### src/rtl/drive_mode_ctrl.sv
// drive_mode_ctrl: top-level operating-mode controller for the robot.
// IR buttons select IDLE / CAM / IR. CAM mode runs a SEARCH/FOLLOW/LOST
// tracker with a lost-target timeout; IR mode drives manual commands with
// a hold timeout and a saturating manual speed. All outputs are registered.
module drive_mode_ctrl #(
    parameter int         SPEED_W      = 2,
    parameter int         LOST_TIMEOUT = 25000000,
    parameter int         IR_HOLD      = 5000000,
    parameter logic [7:0] BTN_CAM      = 8'h0F,
    parameter logic [7:0] BTN_IR       = 8'h13,
    parameter logic [7:0] BTN_IDLE     = 8'h10,
    parameter logic [7:0] BTN_FWD      = 8'h18,
    parameter logic [7:0] BTN_LEFT     = 8'h14,
    parameter logic [7:0] BTN_RIGHT    = 8'h16,
    parameter logic [7:0] BTN_STOP     = 8'h1C,
    parameter logic [7:0] BTN_FASTER   = 8'h1A,
    parameter logic [7:0] BTN_SLOWER   = 8'h1B
) (
    input  logic               CLOCK_50,
    input  logic               reset,
    input  logic               ir_valid,
    input  logic [7:0]         ir_code,
    input  logic               cam_valid,
    input  logic               cam_detected,
    input  logic [2:0]         cam_direction,
    input  logic [SPEED_W-1:0] cam_speed,
    output logic [1:0]         mode,
    output logic [1:0]         cam_state,
    output logic [2:0]         drive_cmd,
    output logic [SPEED_W-1:0] drive_speed,
    output logic               mode_change
);

    typedef enum logic [1:0] {
        MODE_IDLE = 2'b00,
        MODE_CAM  = 2'b01,
        MODE_IR   = 2'b10
    } mode_t;

    typedef enum logic [1:0] {
        CS_SEARCH = 2'b00,
        CS_FOLLOW = 2'b01,
        CS_LOST   = 2'b10,
        CS_PAUSE  = 2'b11
    } cam_state_t;

    typedef enum logic [2:0] {
        CMD_STOP  = 3'b000,
        CMD_LEFT  = 3'b001,
        CMD_RIGHT = 3'b010,
        CMD_FWD   = 3'b011
    } cmd_t;

    localparam int LOST_W = $clog2(LOST_TIMEOUT);
    localparam int HOLD_W = $clog2(IR_HOLD);
    localparam logic [LOST_W-1:0]  LOST_LAST = LOST_W'(LOST_TIMEOUT - 1);
    localparam logic [HOLD_W-1:0]  HOLD_LAST = HOLD_W'(IR_HOLD - 1);
    localparam logic [SPEED_W-1:0] SPEED_MAX = '1;

    mode_t              r_mode, w_mode_next;
    cam_state_t         r_cam_state, w_cam_state_next;
    cmd_t               r_drive_cmd, w_drive_cmd_next;
    logic [SPEED_W-1:0] r_drive_speed, w_drive_speed_next;
    logic [SPEED_W-1:0] r_manual_speed, w_manual_speed_next;
    logic               r_mode_change, w_mode_change_next;
    logic [LOST_W-1:0]  r_lost_cnt, w_lost_cnt_next;
    logic [HOLD_W-1:0]  r_hold_cnt, w_hold_cnt_next;

    cmd_t               w_dir_cmd;
    logic [SPEED_W-1:0] w_dir_speed;
    cmd_t               w_motion_cmd;
    logic               w_is_motion;
    logic               w_is_stop;
    logic               w_is_faster;
    logic               w_is_slower;

    // Camera direction to drive command; only a centred target uses cam_speed.
    always_comb begin
        w_dir_cmd   = CMD_STOP;
        w_dir_speed = '0;
        case (cam_direction)
            3'b001:  w_dir_cmd = CMD_LEFT;
            3'b010:  w_dir_cmd = CMD_RIGHT;
            3'b011: begin
                w_dir_cmd   = CMD_FWD;
                w_dir_speed = cam_speed;
            end
            default: w_dir_cmd = CMD_STOP;
        endcase
    end

    // Classify the current IR button for manual driving.
    always_comb begin
        w_motion_cmd = CMD_STOP;
        if (ir_code == BTN_FWD)
            w_motion_cmd = CMD_FWD;
        else if (ir_code == BTN_LEFT)
            w_motion_cmd = CMD_LEFT;
        else if (ir_code == BTN_RIGHT)
            w_motion_cmd = CMD_RIGHT;
        w_is_motion = ir_valid && (ir_code == BTN_FWD || ir_code == BTN_LEFT || ir_code == BTN_RIGHT);
        w_is_stop   = ir_valid && (ir_code == BTN_STOP);
        w_is_faster = ir_valid && (ir_code == BTN_FASTER);
        w_is_slower = ir_valid && (ir_code == BTN_SLOWER);
    end

    // Next mode, tracker state, drive command and counters.
    always_comb begin
        w_mode_next         = r_mode;
        w_cam_state_next    = r_cam_state;
        w_drive_cmd_next    = r_drive_cmd;
        w_drive_speed_next  = r_drive_speed;
        w_manual_speed_next = r_manual_speed;
        w_lost_cnt_next     = '0;
        w_hold_cnt_next     = '0;

        if (ir_valid) begin
            if (ir_code == BTN_CAM)
                w_mode_next = MODE_CAM;
            else if (ir_code == BTN_IR)
                w_mode_next = MODE_IR;
            else if (ir_code == BTN_IDLE)
                w_mode_next = MODE_IDLE;
        end
        w_mode_change_next = (w_mode_next != r_mode);

        case (w_mode_next)
            MODE_CAM: begin
                if (r_mode != MODE_CAM) begin
                    // Fresh entry always starts searching.
                    w_cam_state_next   = CS_SEARCH;
                    w_drive_cmd_next   = CMD_RIGHT;
                    w_drive_speed_next = '0;
                end else if (cam_valid && cam_detected) begin
                    // Detection wins over a coincident lost timeout.
                    w_cam_state_next   = CS_FOLLOW;
                    w_drive_cmd_next   = w_dir_cmd;
                    w_drive_speed_next = w_dir_speed;
                end else begin
                    case (r_cam_state)
                        CS_FOLLOW: begin
                            if (cam_valid) begin
                                w_cam_state_next   = CS_LOST;
                                w_drive_cmd_next   = CMD_STOP;
                                w_drive_speed_next = '0;
                            end
                        end
                        CS_LOST: begin
                            w_drive_cmd_next   = CMD_STOP;
                            w_drive_speed_next = '0;
                            if (r_lost_cnt == LOST_LAST) begin
                                w_cam_state_next = CS_SEARCH;
                                w_drive_cmd_next = CMD_RIGHT;
                            end else begin
                                w_lost_cnt_next = r_lost_cnt + LOST_W'(1);
                            end
                        end
                        default: begin
                            w_cam_state_next   = CS_SEARCH;
                            w_drive_cmd_next   = CMD_RIGHT;
                            w_drive_speed_next = '0;
                        end
                    endcase
                end
            end
            MODE_IR: begin
                w_cam_state_next = CS_PAUSE;
                if (r_mode != MODE_IR) begin
                    w_drive_cmd_next   = CMD_STOP;
                    w_drive_speed_next = '0;
                end else if (w_is_motion) begin
                    w_drive_cmd_next   = w_motion_cmd;
                    w_drive_speed_next = r_manual_speed;
                end else if (w_is_stop) begin
                    w_drive_cmd_next   = CMD_STOP;
                    w_drive_speed_next = '0;
                end else begin
                    if (w_is_faster && r_manual_speed != SPEED_MAX)
                        w_manual_speed_next = r_manual_speed + SPEED_W'(1);
                    else if (w_is_slower && r_manual_speed != '0)
                        w_manual_speed_next = r_manual_speed - SPEED_W'(1);
                    // A moving command expires unless a motion code repeats.
                    if (r_drive_cmd != CMD_STOP) begin
                        if (r_hold_cnt == HOLD_LAST) begin
                            w_drive_cmd_next   = CMD_STOP;
                            w_drive_speed_next = '0;
                        end else begin
                            w_hold_cnt_next    = r_hold_cnt + HOLD_W'(1);
                            w_drive_speed_next = w_manual_speed_next;
                        end
                    end
                end
            end
            default: begin
                w_cam_state_next   = CS_PAUSE;
                w_drive_cmd_next   = CMD_STOP;
                w_drive_speed_next = '0;
            end
        endcase
    end

    // State and output registers with asynchronous reset.
    always_ff @(posedge CLOCK_50 or posedge reset) begin
        if (reset) begin
            r_mode         <= MODE_IDLE;
            r_cam_state    <= CS_PAUSE;
            r_drive_cmd    <= CMD_STOP;
            r_drive_speed  <= '0;
            r_manual_speed <= '0;
            r_mode_change  <= 1'b0;
            r_lost_cnt     <= '0;
            r_hold_cnt     <= '0;
        end else begin
            r_mode         <= w_mode_next;
            r_cam_state    <= w_cam_state_next;
            r_drive_cmd    <= w_drive_cmd_next;
            r_drive_speed  <= w_drive_speed_next;
            r_manual_speed <= w_manual_speed_next;
            r_mode_change  <= w_mode_change_next;
            r_lost_cnt     <= w_lost_cnt_next;
            r_hold_cnt     <= w_hold_cnt_next;
        end
    end

    assign mode        = r_mode;
    assign cam_state   = r_cam_state;
    assign drive_cmd   = r_drive_cmd;
    assign drive_speed = r_drive_speed;
    assign mode_change = r_mode_change;

endmodule

### config.mk
export PLATFORM = ihp-sg13g2
export DESIGN_NAME = drive_mode_ctrl
export DESIGN_NICKNAME = d
export VERILOG_FILES = /design/src/rtl/drive_mode_ctrl.sv
export SDC_FILE = /design/constraint.sdc
export NUM_CORES = 1
export LEC_CHECK = 0
export CELL_PAD_IN_SITES_DETAIL_PLACEMENT = 1
export CELL_PAD_IN_SITES_GLOBAL_PLACEMENT = 2
export CORE_MARGIN = 20
export CORE_UTILIZATION = 30
export DETAILED_ROUTE_END_ITERATION = 8
export DONT_BUFFER_PORTS = 1
export PLACE_DENSITY_LB_ADDON = 0.25
export SYNTH_ARGS = -nofsm -noshare
export SYNTH_HDL_FRONTEND = slang
export SYNTH_SLANG_ARGS = --single-unit
export TNS_END_PERCENT = 20
### constraint.sdc
create_clock -name CLOCK_50 -period 1.7 [get_ports CLOCK_50]
set_clock_uncertainty 0.15 [all_clocks]
set_input_delay 0.085 -clock CLOCK_50 [delete_from_list [all_inputs] [get_ports CLOCK_50]]
set_output_delay 0.085 -clock CLOCK_50 [all_outputs]
set_load 0.1 [all_outputs]
==> results_dict.tcl, run 1 <==
set metrics [dict create \
    clock-root-buffer "buf_8" \
    firstDrtPassIters 4 \
    p_clk_frac 0.461 \
    die_w_um 179 \
    vias 2690 \
    finalHoldViolations 0 \
    slew_headroom 0.831 \
    fin_ws_ns 0.0276 \
    critPathArrivalTime_ns 1.69 \
    fmax_mhz 598 \
    synth_area_mm2 0.00583 \
    num_rows 36 \
    violations "max-fanout violations" \
    initialDrtViolationCount 114 \
    tap_cells 0 \
    critPathLaunchType "input port" \
    clk_latency_ns 0.29 \
    design_area_mm2 0.00722 \
    synthFlopType "dfrbpq_1" \
    cp_cell_sequence "dlygate4sd3_1 -> inv_2 -> o21ai_1 -> a22oi_1 -> dlygate4sd3_1 -> o21ai_1 -> dlygate4sd3_1" \
    pre_cts_ws_ns 0.0839 \
    drv_cap 0 \
    critPathMaxFanout 6 \
    swShare 0.179 \
    worstMarginPinSlew_ns 0.425 \
    ys_ff_latch 59 \
    num-fill-cells 1324 \
    hp-class "in -> reg" \
    portBuffers 0 \
    required_ns 1.72 \
    place_area_mm2 0.00601 \
    r2r_start "mode[1]" \
    clock-sinks 59 \
    finalCriticalPeriod_ns 1.67 \
    place_congestion 0.506 \
    grt_antenna_before_repair 0 \
    avgSynthCellArea_um2 16.4 \
    synth_warnings 1 \
    cts_max_path_buffers 2 \
    p_leak_nw 731 \
    power_density_mw_per_mm2 579 \
    place_hpwl_mm 8.35 \
    netlist_instances 356 \
    worstSetupEndpointType "flop" \
    cp_slowest_cell "dlygate4sd3_1" \
    hold_ws_ns 0.0115 \
    initial_core_util 0.309 \
    final_util 0.382 \
    seq_area_mm2 0.00289 \
    htreeDepth 4 \
    drv_fanout 1 \
    cp_slowest_stage_delay_ns 0.45 \
    hp-start "ir_code[1]" \
    drtAntennaViolNets 0 \
    fin_setup_tns_ns 0 \
    synth_fp_nets 374 \
    grt.metal3_usage 0.0764 \
    grt_max_degree 17 \
    power_frac_comb 0.070 \
    die-area_mm2 0.0322 \
    drc 0 \
    groute.usage.overall 0.0515 \
    use_metal2 0.136 \
    power_switching_uw 747 \
    overflow 0 \
    multi_input_area_mm2 0.00279 \
    synth_commonest_cells "dfrbpq_1, nor2_1, xor2_1" \
    fin_crit_sh 0.984 \
    grt_pass1_vias 2958 \
    nets 444 \
    synth_area_leaders "dfrbpq_1, xor2_1, nor2_1, xnor2_1, nand4_1" \
    fp.coreArea_mm2 0.0189 \
    grt_pass1_wl_mm 18.4 \
    yosysMostFrequentCell "dfrbpq_1" \
    diodes 0 \
    vdd_ir_drop_max_mv 4.78 \
    dieHeight_um 179 \
    ios 28 \
    seqPwrFrac 0.469 \
    wirelength_mm 11.3 \
    crit_type "in -> reg" \
    status "finished, violations left" \
    maxSlewViolCount 0 \
    ys_seq_area_frac 0.496 \
    p_int_mw 3.43 \
    yosys.area.top_type_share 0.496 \
    routedWlPerCell_um 26.4 \
    grt.busiest_layer "Metal2" \
    synth_cell_types 31 \
    vias_per_cell 6.27 \
    critPathLaunch "ir_valid" \
    synthToLayoutAreaGrowth_pct 23.9 \
    metal4_usage 0 \
    drive_above_1_share 0.0839 \
    cts_tree "built" \
    synth.largest_area_cell "dfrbpq_1" \
    finalSetupViolations 0 \
    path_common_cell "dlygate4sd3_1" \
    numCtsBuffers 17 \
    clk_pin_slew_worst_paths_ns 0.03 \
]
-- path summary, 6_finish.rpt --
check	end	slack, ns	cells after the start
min in group asynchronous	r_lost_cnt[15]	0.31	2
max reg2reg	mode[1]	0.08	6
max in group asynchronous	r_lost_cnt[9]	0.61	4
max	mode[1]	0.03	7
min reg2reg	drive_speed[1]	0.14	2
min	r_manual_speed[0]	0.01	6
-- metrics by stage --
step           instances  power (mW)
2_1_floorplan        356        2.17
3_3_place_gp         380        2.24
3_5_place_dp         380        2.24
4_1_cts              425        4.22
5_1_grt              429        4.30
6_report             429        4.18
-- power groups by stage --
stage	Combinational, mW	Clock, mW	Sequential [mW]
2_1_floorplan	0.117	0	2.06
6_report	0.294	1.92	1.96
3_5_place_dp	0.264	0	1.98
4_1_cts	0.297	1.96	1.96
5_1_grt	0.321	2.02	1.96
3_3_place_gp	0.261	0	1.98
-- repair_timing --
action	in CTS	in global routing
setup buffers	0	4
hold buffers	23	0
hold endpoints to repair	15	0
gates resized for setup	0	6
endpoints found under the setup margin	0	38
-- worst max-delay path, delay by kind of cell --
family / cells / cell delay [ns]
AOI/OAI and AO/OA: 3 / 0.27
buffers and inverters: 4 / 1.33
-- logic make-up (layout without fill, tap and decap cells) --
group | Yosys count | in the layout | share of synthesized area
simple gates | 184 | 184 | 0.292
compound gates | 37 | 37 | 0.0635
xor+xnor | 46 | 46 | 0.115
other cells | 1 | 1 | 0.00125
buf+inv | 28 | 101 | 0.0290
flops | 59 | 59 | 0.496
mux | 1 | 1 | 0.00311
-- final cells by class --
class	count	area share
sequential	59	0.400
multi-input combinational	268	0.387
tie	1	0.00101
timing repair buffer	59	0.0890
clock buffer	17	0.104
clock inverter	5	0.00377
inverter	20	0.0153
-- metal layers --
layer | wire length, um | part of all wire
Metal2 | 6580 | 0.58
Metal3 | 4630 | 0.41
Metal4 | 131 | 0.012
Metal5 | 0 | 0
-- placed cells by master (no fill, tap or decap), drive strengths merged --
cell / instances
and4: 6
xnor2: 17
a221oi: 4
nor3: 12
tielo: 1
o21ai: 15
nand4: 22
xor2: 29
a21o: 2
nor2: 58
or4: 1
nor4: 11
nand2: 22
buf: 53
nand3: 21
a22oi: 3
or2: 3
dlygate4sd3: 22
nand2b: 11
a21oi: 13
mux2: 1
dlygate4sd2: 1
and3: 3
inv: 25
or3: 1
nor2b: 1
dfrbpq: 59
and2: 12
-- state kept, by name, summed over array words and instances (netlist names) --
name,flops
r_manual_speed,2
r_lost_cnt,25
r_hold_cnt,23
mode,2
cam_state,2
mode_change,1
drive_cmd,2
drive_speed,2
Note: power is estimated with default switching activity, not from simulation.
==> run 2: changes to the inputs <==
- ABC_AREA: not set -> 1
==> run 2 against run 1 <==
Compared with the run above: highest routed layer unchanged; total power is 20% lower; sequential share of layout area is 1.5 points higher; largest cell class unchanged; combinational power is 15% lower; clock power is 42% lower; synthesized area is 3.6% lower; flip-flop and latch count stayed put; final area is 3.6% lower; count of clock-buffer cells in the layout stayed put; die area is 2.8% lower; register-to-register slack worse by 0.08 ns; the flow finishes with violations (max-fanout violations, negative setup slack); non-clock buffer count is 27 higher.
==> results_dict.tcl, run 2 <==
set metrics [dict create \
    status "finished, violations left" \
    violations "max-fanout violations, negative setup slack" \
    wirelength_mm 11.1 \
    clock-root-buffer "buf_4" \
    largest_register "r_lost_cnt" \
    die_w_um 177 \
    groute.usage.overall 0.0494 \
    cp_slowest_stage_delay_ns 0.19 \
    synth_commonest_cells "nor2_1, inv_1, dfrbpq_1" \
    synth_fp_nets 416 \
    p_leak_nw 676 \
    yosysMostFrequentCell "nor2_1" \
    avgSynthCellArea_um2 14.1 \
    cts_tree "built" \
    use_metal2 0.119 \
    synth_area_leaders "dfrbpq_1, nor2_1, nor3_1, inv_1, nand2_1" \
    portBuffers 0 \
    numCtsBuffers 17 \
    initial_core_util 0.312 \
    vias 2806 \
    cp_slowest_cell "dfrbpq_1" \
    netlist_instances 398 \
    worstMarginPinSlew_ns 0.456 \
    place_congestion 0.502 \
    drv_cap 0 \
    nets 517 \
    metal4_usage 0 \
    finalNonFillerCells 502 \
    ys_seq_area_frac 0.514 \
    fp.coreArea_mm2 0.0180 \
    grt_antenna_before_repair 0 \
    die-area_mm2 0.0313 \
    hold_ws_ns 0.0241 \
    synth.largest_area_cell "dfrbpq_1" \
    synth_cell_types 26 \
    cp_top_family "simple AND/OR/NAND/NOR gates" \
    dp_cells 446 \
    rsz0062_at_grt "true" \
    cp_cell_sequence "nand2_2 -> nor3_2 -> nand4_1 -> nor3_2 -> nand3_1 -> nor3_2 -> nand3_1 -> buf_4 -> nor2_2 -> inv_2 -> nor3_2 -> nor2_1 -> nor2b_1" \
    grt.metal3_usage 0.0825 \
    final_util 0.386 \
    drc 0 \
    crit_type "reg -> reg" \
    grt_max_degree 17 \
    pre_cts_ws_ns -0.0841 \
    layout_common_cells "inv_1, nor2_1, dfrbpq_1, buf_1, nand2_1" \
    worstSetupEndpointType "flop" \
    synthFlopType "dfrbpq_1" \
    finalHoldViolations 0 \
    synthToLayoutAreaGrowth_pct 23.8 \
    clk_pin_slew_worst_paths_ns 0.03 \
    clock-sinks 59 \
    layout_commonest_cell "inv_1" \
    grt_pass1_wl_mm 17.8 \
    design_area_mm2 0.00696 \
    hp-class "in -> reg" \
    tap_cells 0 \
    synth_area_mm2 0.00562 \
    worstRegToRegCells 13 \
    path_buf_inv 2 \
    finalCriticalPeriod_ns 1.70 \
    place_area_mm2 0.00598 \
    num_rows 35 \
    path_common_cell "nor3_2" \
    finalSetupViolations 1 \
    drtAntennaViolNets 0 \
    synth_warnings 1 \
    grt_pass1_vias 3016 \
    initialDrtViolationCount 61 \
    grt.busiest_layer "Metal2" \
    fin_ws_ns -0.00106 \
    dieHeight_um 177 \
    firstDrtPassIters 4 \
    required_ns 1.75 \
    fin_crit_sh 1.00 \
    maxSlewViolCount 0 \
    reg_top3 "r_lost_cnt: 25 flops, r_hold_cnt: 23 flops" \
    ios 28 \
    clk_latency_ns 0.32 \
    critPathLaunchType "flop" \
    yosys.area.top_type_share 0.514 \
    slew_headroom 0.818 \
    fmax_mhz 588 \
    drive_above_1_share 0.127 \
    routedWlPerCell_um 22.1 \
    whs_path_depth 5 \
    vias_per_cell 5.59 \
    ys_ff_latch 59 \
    worst-path-stages 13 \
    overflow 0 \
    htreeDepth 4 \
    diodes 0 \
    drv_fanout 1 \
    cts_max_path_buffers 2 \
    vdd_ir_drop_max_mv 4.69 \
    power_density_mw_per_mm2 481 \
    place_hpwl_mm 8.46 \
    critPathArrivalTime_ns 1.75 \
    largest_register_ffs 25 \
    critPathMaxFanout 4 \
]
==> run 2: repair_timing <==
action,in CTS,in global routing
resized for setup,4,24
endpoints found under the setup margin,8,35
setup buffers,0,11
endpoints found under the hold margin,16,0
pin swaps,0,7
hold buffers,23,0
==> run 2: path summary, 6_finish.rpt <==
check,start,slack (ns),to
max in group asynchronous,reset,0.66,r_lost_cnt[7]
worst min-delay path,ir_code[0],0.02,r_manual_speed[1]
worst min register to register,drive_speed[1],0.15,drive_speed[1]
min in group asynchronous,reset,0.24,r_hold_cnt[17]
worst max-delay path,r_lost_cnt[0],-0.001,r_lost_cnt[21]
worst max register to register,r_lost_cnt[0],-0.001,r_lost_cnt[21]
==> run 2: cell families after synthesis <==
family / after synthesis / share of synthesized area
compound gates: 30 / 0.0500
buf+inv: 75 / 0.0749
flops: 59 / 0.514
other cells: 1 / 0.00129
simple gates: 233 / 0.359
==> run 2: cell type report <==
cell class | count | area (um^2)
Clock buffer | 17 | 392
Inverter | 71 | 406
Tie cell | 1 | 7.26
Timing Repair Buffer | 86 | 876
Sequential cell | 59 | 2890
Fill cell | 1320 | 11100
Clock inverter | 5 | 27.2
Multi-Input combinational cell | 263 | 2360
==> run 2: report_power, final <==
| group | internal, mW | switching [mW] | total [mW] |
|---|---|---|---|
| Clock | 0.715 | 0.404 | 1.12 |
| Combinational | 0.0772 | 0.172 | 0.250 |
| Sequential | 1.93 | 0.0435 | 1.97 |
==> run 2: worst reg2reg max path, delay by kind of cell, from the launching register on <==
family,cells,stage delay (ns)
buffers and inverters,2,0.16
DFF,1,0.19
and+or+nand+nor,11,1.08
==> run 2: metrics by stage <==
stage	TNS, ns	total power, mW
final	-0.00106	3.34
after global routing	-1.90	3.45
after CTS	-0.0207	3.37
after detailed placement	-0.419	2.20
after global placement	0	2.20
after floorplan	-0.0228	2.15
==> run 2: layer usage <==
layer | vias to the layer above | wire length (um)
Metal5 | - | 0
Metal2 | 1268 | 6150
Metal3 | 6 | 4920
Metal1 | 1532 | -
Metal4 | 0 | 18
==> run 3: changes to the inputs <==
- clock period: 1.7 -> 1.85 ns (I/O delays scaled with it)
==> run 3 against run 2 <==
Compared with the run above: wire length down 1.1%; cell count down 3.6%; the flow finishes with violations (negative hold slack, max-fanout violations); core utilization down 1.2 points; critical path depth down 2; sequential share of layout area up 1.4 points; clock power down 8%; final area down 3.2%; via count down 3.0%; sequential power down 7%; first-iteration DRC count up 34%; total power down 8.3%.
==> results_dict.tcl, run 3 (synthesis results as in run 2) <==
set metrics [dict create \
    wirelength_mm 11.0 \
    pre_cts_ws_ns 0.000935 \
    cts_tree "built" \
    htreeDepth 4 \
    fmax_mhz 568 \
    numCtsBuffers 17 \
    drc 0 \
    finalHoldViolations 1 \
    drv_fanout 1 \
    rrSetupSlack_ns 0.09 \
    place_congestion 0.503 \
    violations "negative hold slack, max-fanout violations" \
    clock-sinks 59 \
    cp_cell_sequence "nand2_2 -> nor3_2 -> nand4_1 -> nor3_2 -> nand3_1 -> nor3_2 -> nand3_1 -> nor3_2 -> nand2_2 -> nand2_1 -> nor2b_1" \
    tap_cells 0 \
    clk_latency_ns 0.33 \
    num-fill-cells 1333 \
    dieHeight_um 177 \
    die_w_um 177 \
    whs_path_depth 5 \
    required_ns 1.90 \
    grt_pass1_vias 2876 \
    drv_cap 0 \
    p_leak_nw 686 \
    critPathLaunchType "flop" \
    layout_commonest_cell "inv_1" \
    cts_max_path_buffers 2 \
    maxSlewViolCount 0 \
    nets 499 \
    critPathArrivalTime_ns 1.82 \
    firstDrtPassIters 4 \
    overflow 0 \
    drtAntennaViolNets 0 \
    die-area_mm2 0.0313 \
    synthToLayoutAreaGrowth_pct 19.8 \
    largest_register_ffs 25 \
    drive_above_1_share 0.0992 \
    crit_type "reg -> reg" \
    clock-root-buffer "buf_4" \
    grt_pass1_wl_mm 17.6 \
    portBuffers 0 \
    groute.usage.overall 0.0490 \
    fp.coreArea_mm2 0.0180 \
    fin_crit_sh 0.952 \
    finalSetupViolations 0 \
    grt_antenna_before_repair 0 \
    fin_ws_ns 0.0893 \
    slew_headroom 0.818 \
    vias 2721 \
    vdd_ir_drop_max_mv 6.61 \
    status "finished, violations left" \
    holdPathEnd "drive_cmd[1]" \
    worstReg2RegEnd "r_hold_cnt[22]" \
    worstRegToRegCells 11 \
    place_hpwl_mm 8.17 \
    path_common_cell "nor3_2" \
    initialDrtViolationCount 82 \
    seq_area_mm2 0.00289 \
    layout_common_cells "inv_1, nor2_1, dfrbpq_1, nand2_1, nor3_1" \
    cp_slowest_cell "dfrbpq_1" \
    multi_input_area_mm2 0.00232 \
    critPathMaxFanout 4 \
    num_rows 35 \
    finalCriticalPeriod_ns 1.76 \
    cp_top_family "simple AND/OR/NAND/NOR gates" \
    vias_per_cell 5.62 \
    grt_max_degree 17 \
    worstSetupEndpointType "flop" \
    r2r_start "r_hold_cnt[0]" \
    clk_pin_slew_worst_paths_ns 0.03 \
    power_density_mw_per_mm2 455 \
    initial_core_util 0.312 \
    final_util 0.373 \
    worstMarginPinSlew_ns 0.456 \
    ios 28 \
    cp_slowest_stage_delay_ns 0.20 \
    diodes 0 \
    rsz0062_at_grt "true" \
    reg_top3 "r_lost_cnt: 25 flops, r_hold_cnt: 23 flops" \
    hold_ws_ns -0.0383 \
    largest_register "r_lost_cnt" \
    path_buf_inv 0 \
    hp-start "ir_code[3]" \
    hp-class "in -> reg" \
    routedWlPerCell_um 22.7 \
]
run 3: cell types whose count changed in the layout (fill, tap and decap cells not counted), sizes merged:
cell,previous run,this run
dlygate4sd3,22,20
buf,80,64
run 3: worst max-delay path by stage:
stage | end | slack [ns] | from | cells after the start
after detailed placement | r_lost_cnt[20] | 0.0009 | ir_code[6] | 14
after global placement | r_lost_cnt[24] | 0.08 | r_lost_cnt[0] | 11
after CTS | drive_cmd[1] | 0.03 | r_lost_cnt[0] | 12
final | r_hold_cnt[22] | 0.09 | r_hold_cnt[0] | 11
after global routing | r_lost_cnt[24] | -0.05 | r_lost_cnt[0] | 12
after floorplan | r_lost_cnt[24] | 0.13 | r_lost_cnt[0] | 11
run 3: cell type report:
class / count / share of cell area
flip-flops and latches: 59 / 0.430
clock inverters: 5 / 0.00404
multi-input cells: 263 / 0.345
repair buffers: 68 / 0.104
inverters: 71 / 0.0579
clock buffers: 17 / 0.0582
tie cells: 1 / 0.00108
run 3: per-stage QoR:
| stage | hold WS [ns] | setup TNS, ns | power, mW | area, um^2 | instances |
|---|---|---|---|---|---|
| 2_1_floorplan | 0.0418 | 0 | 1.98 | 5620 | 398 |
| 6_report | -0.0383 | 0 | 3.07 | 6730 | 484 |
| 5_1_grt | 0.0127 | -0.166 | 3.17 | 6730 | 484 |
| 4_1_cts | 0.00365 | 0 | 3.09 | 6620 | 473 |
| 3_3_place_gp | 0.0535 | 0 | 2.02 | 5860 | 430 |
| 3_5_place_dp | 0.0506 | 0 | 2.02 | 5860 | 430 |
run 3: metal layers:
layer | wire, um | share of wire | track usage
Metal5 | 0 | 0 | 0
Metal4 | 31 | 0.0028 | 0
Metal3 | 4960 | 0.45 | 0.0812
Metal2 | 5970 | 0.54 | 0.119
run 3: worst reg2reg max path: cells and delay by family (launching register included):
| kind | cells | stage delay, ns |
|---|---|---|
| flip-flops | 1 | 0.20 |
| AND/OR/NAND/NOR | 11 | 1.29 |
run 3: timing repair:
action / 4_1_cts / 5_1_grt
setup buffers: 0 / 11
endpoints found under the setup margin: 0 / 16
hold endpoints to repair: 21 / 1
gates resized for setup: 0 / 11
hold buffers: 21 / 1
run 3: power breakdown:
group	switching (mW)	internal, mW	total, mW
sequential	0.0665	1.77	1.84
clock	0.371	0.658	1.03
combinational	0.127	0.0677	0.195
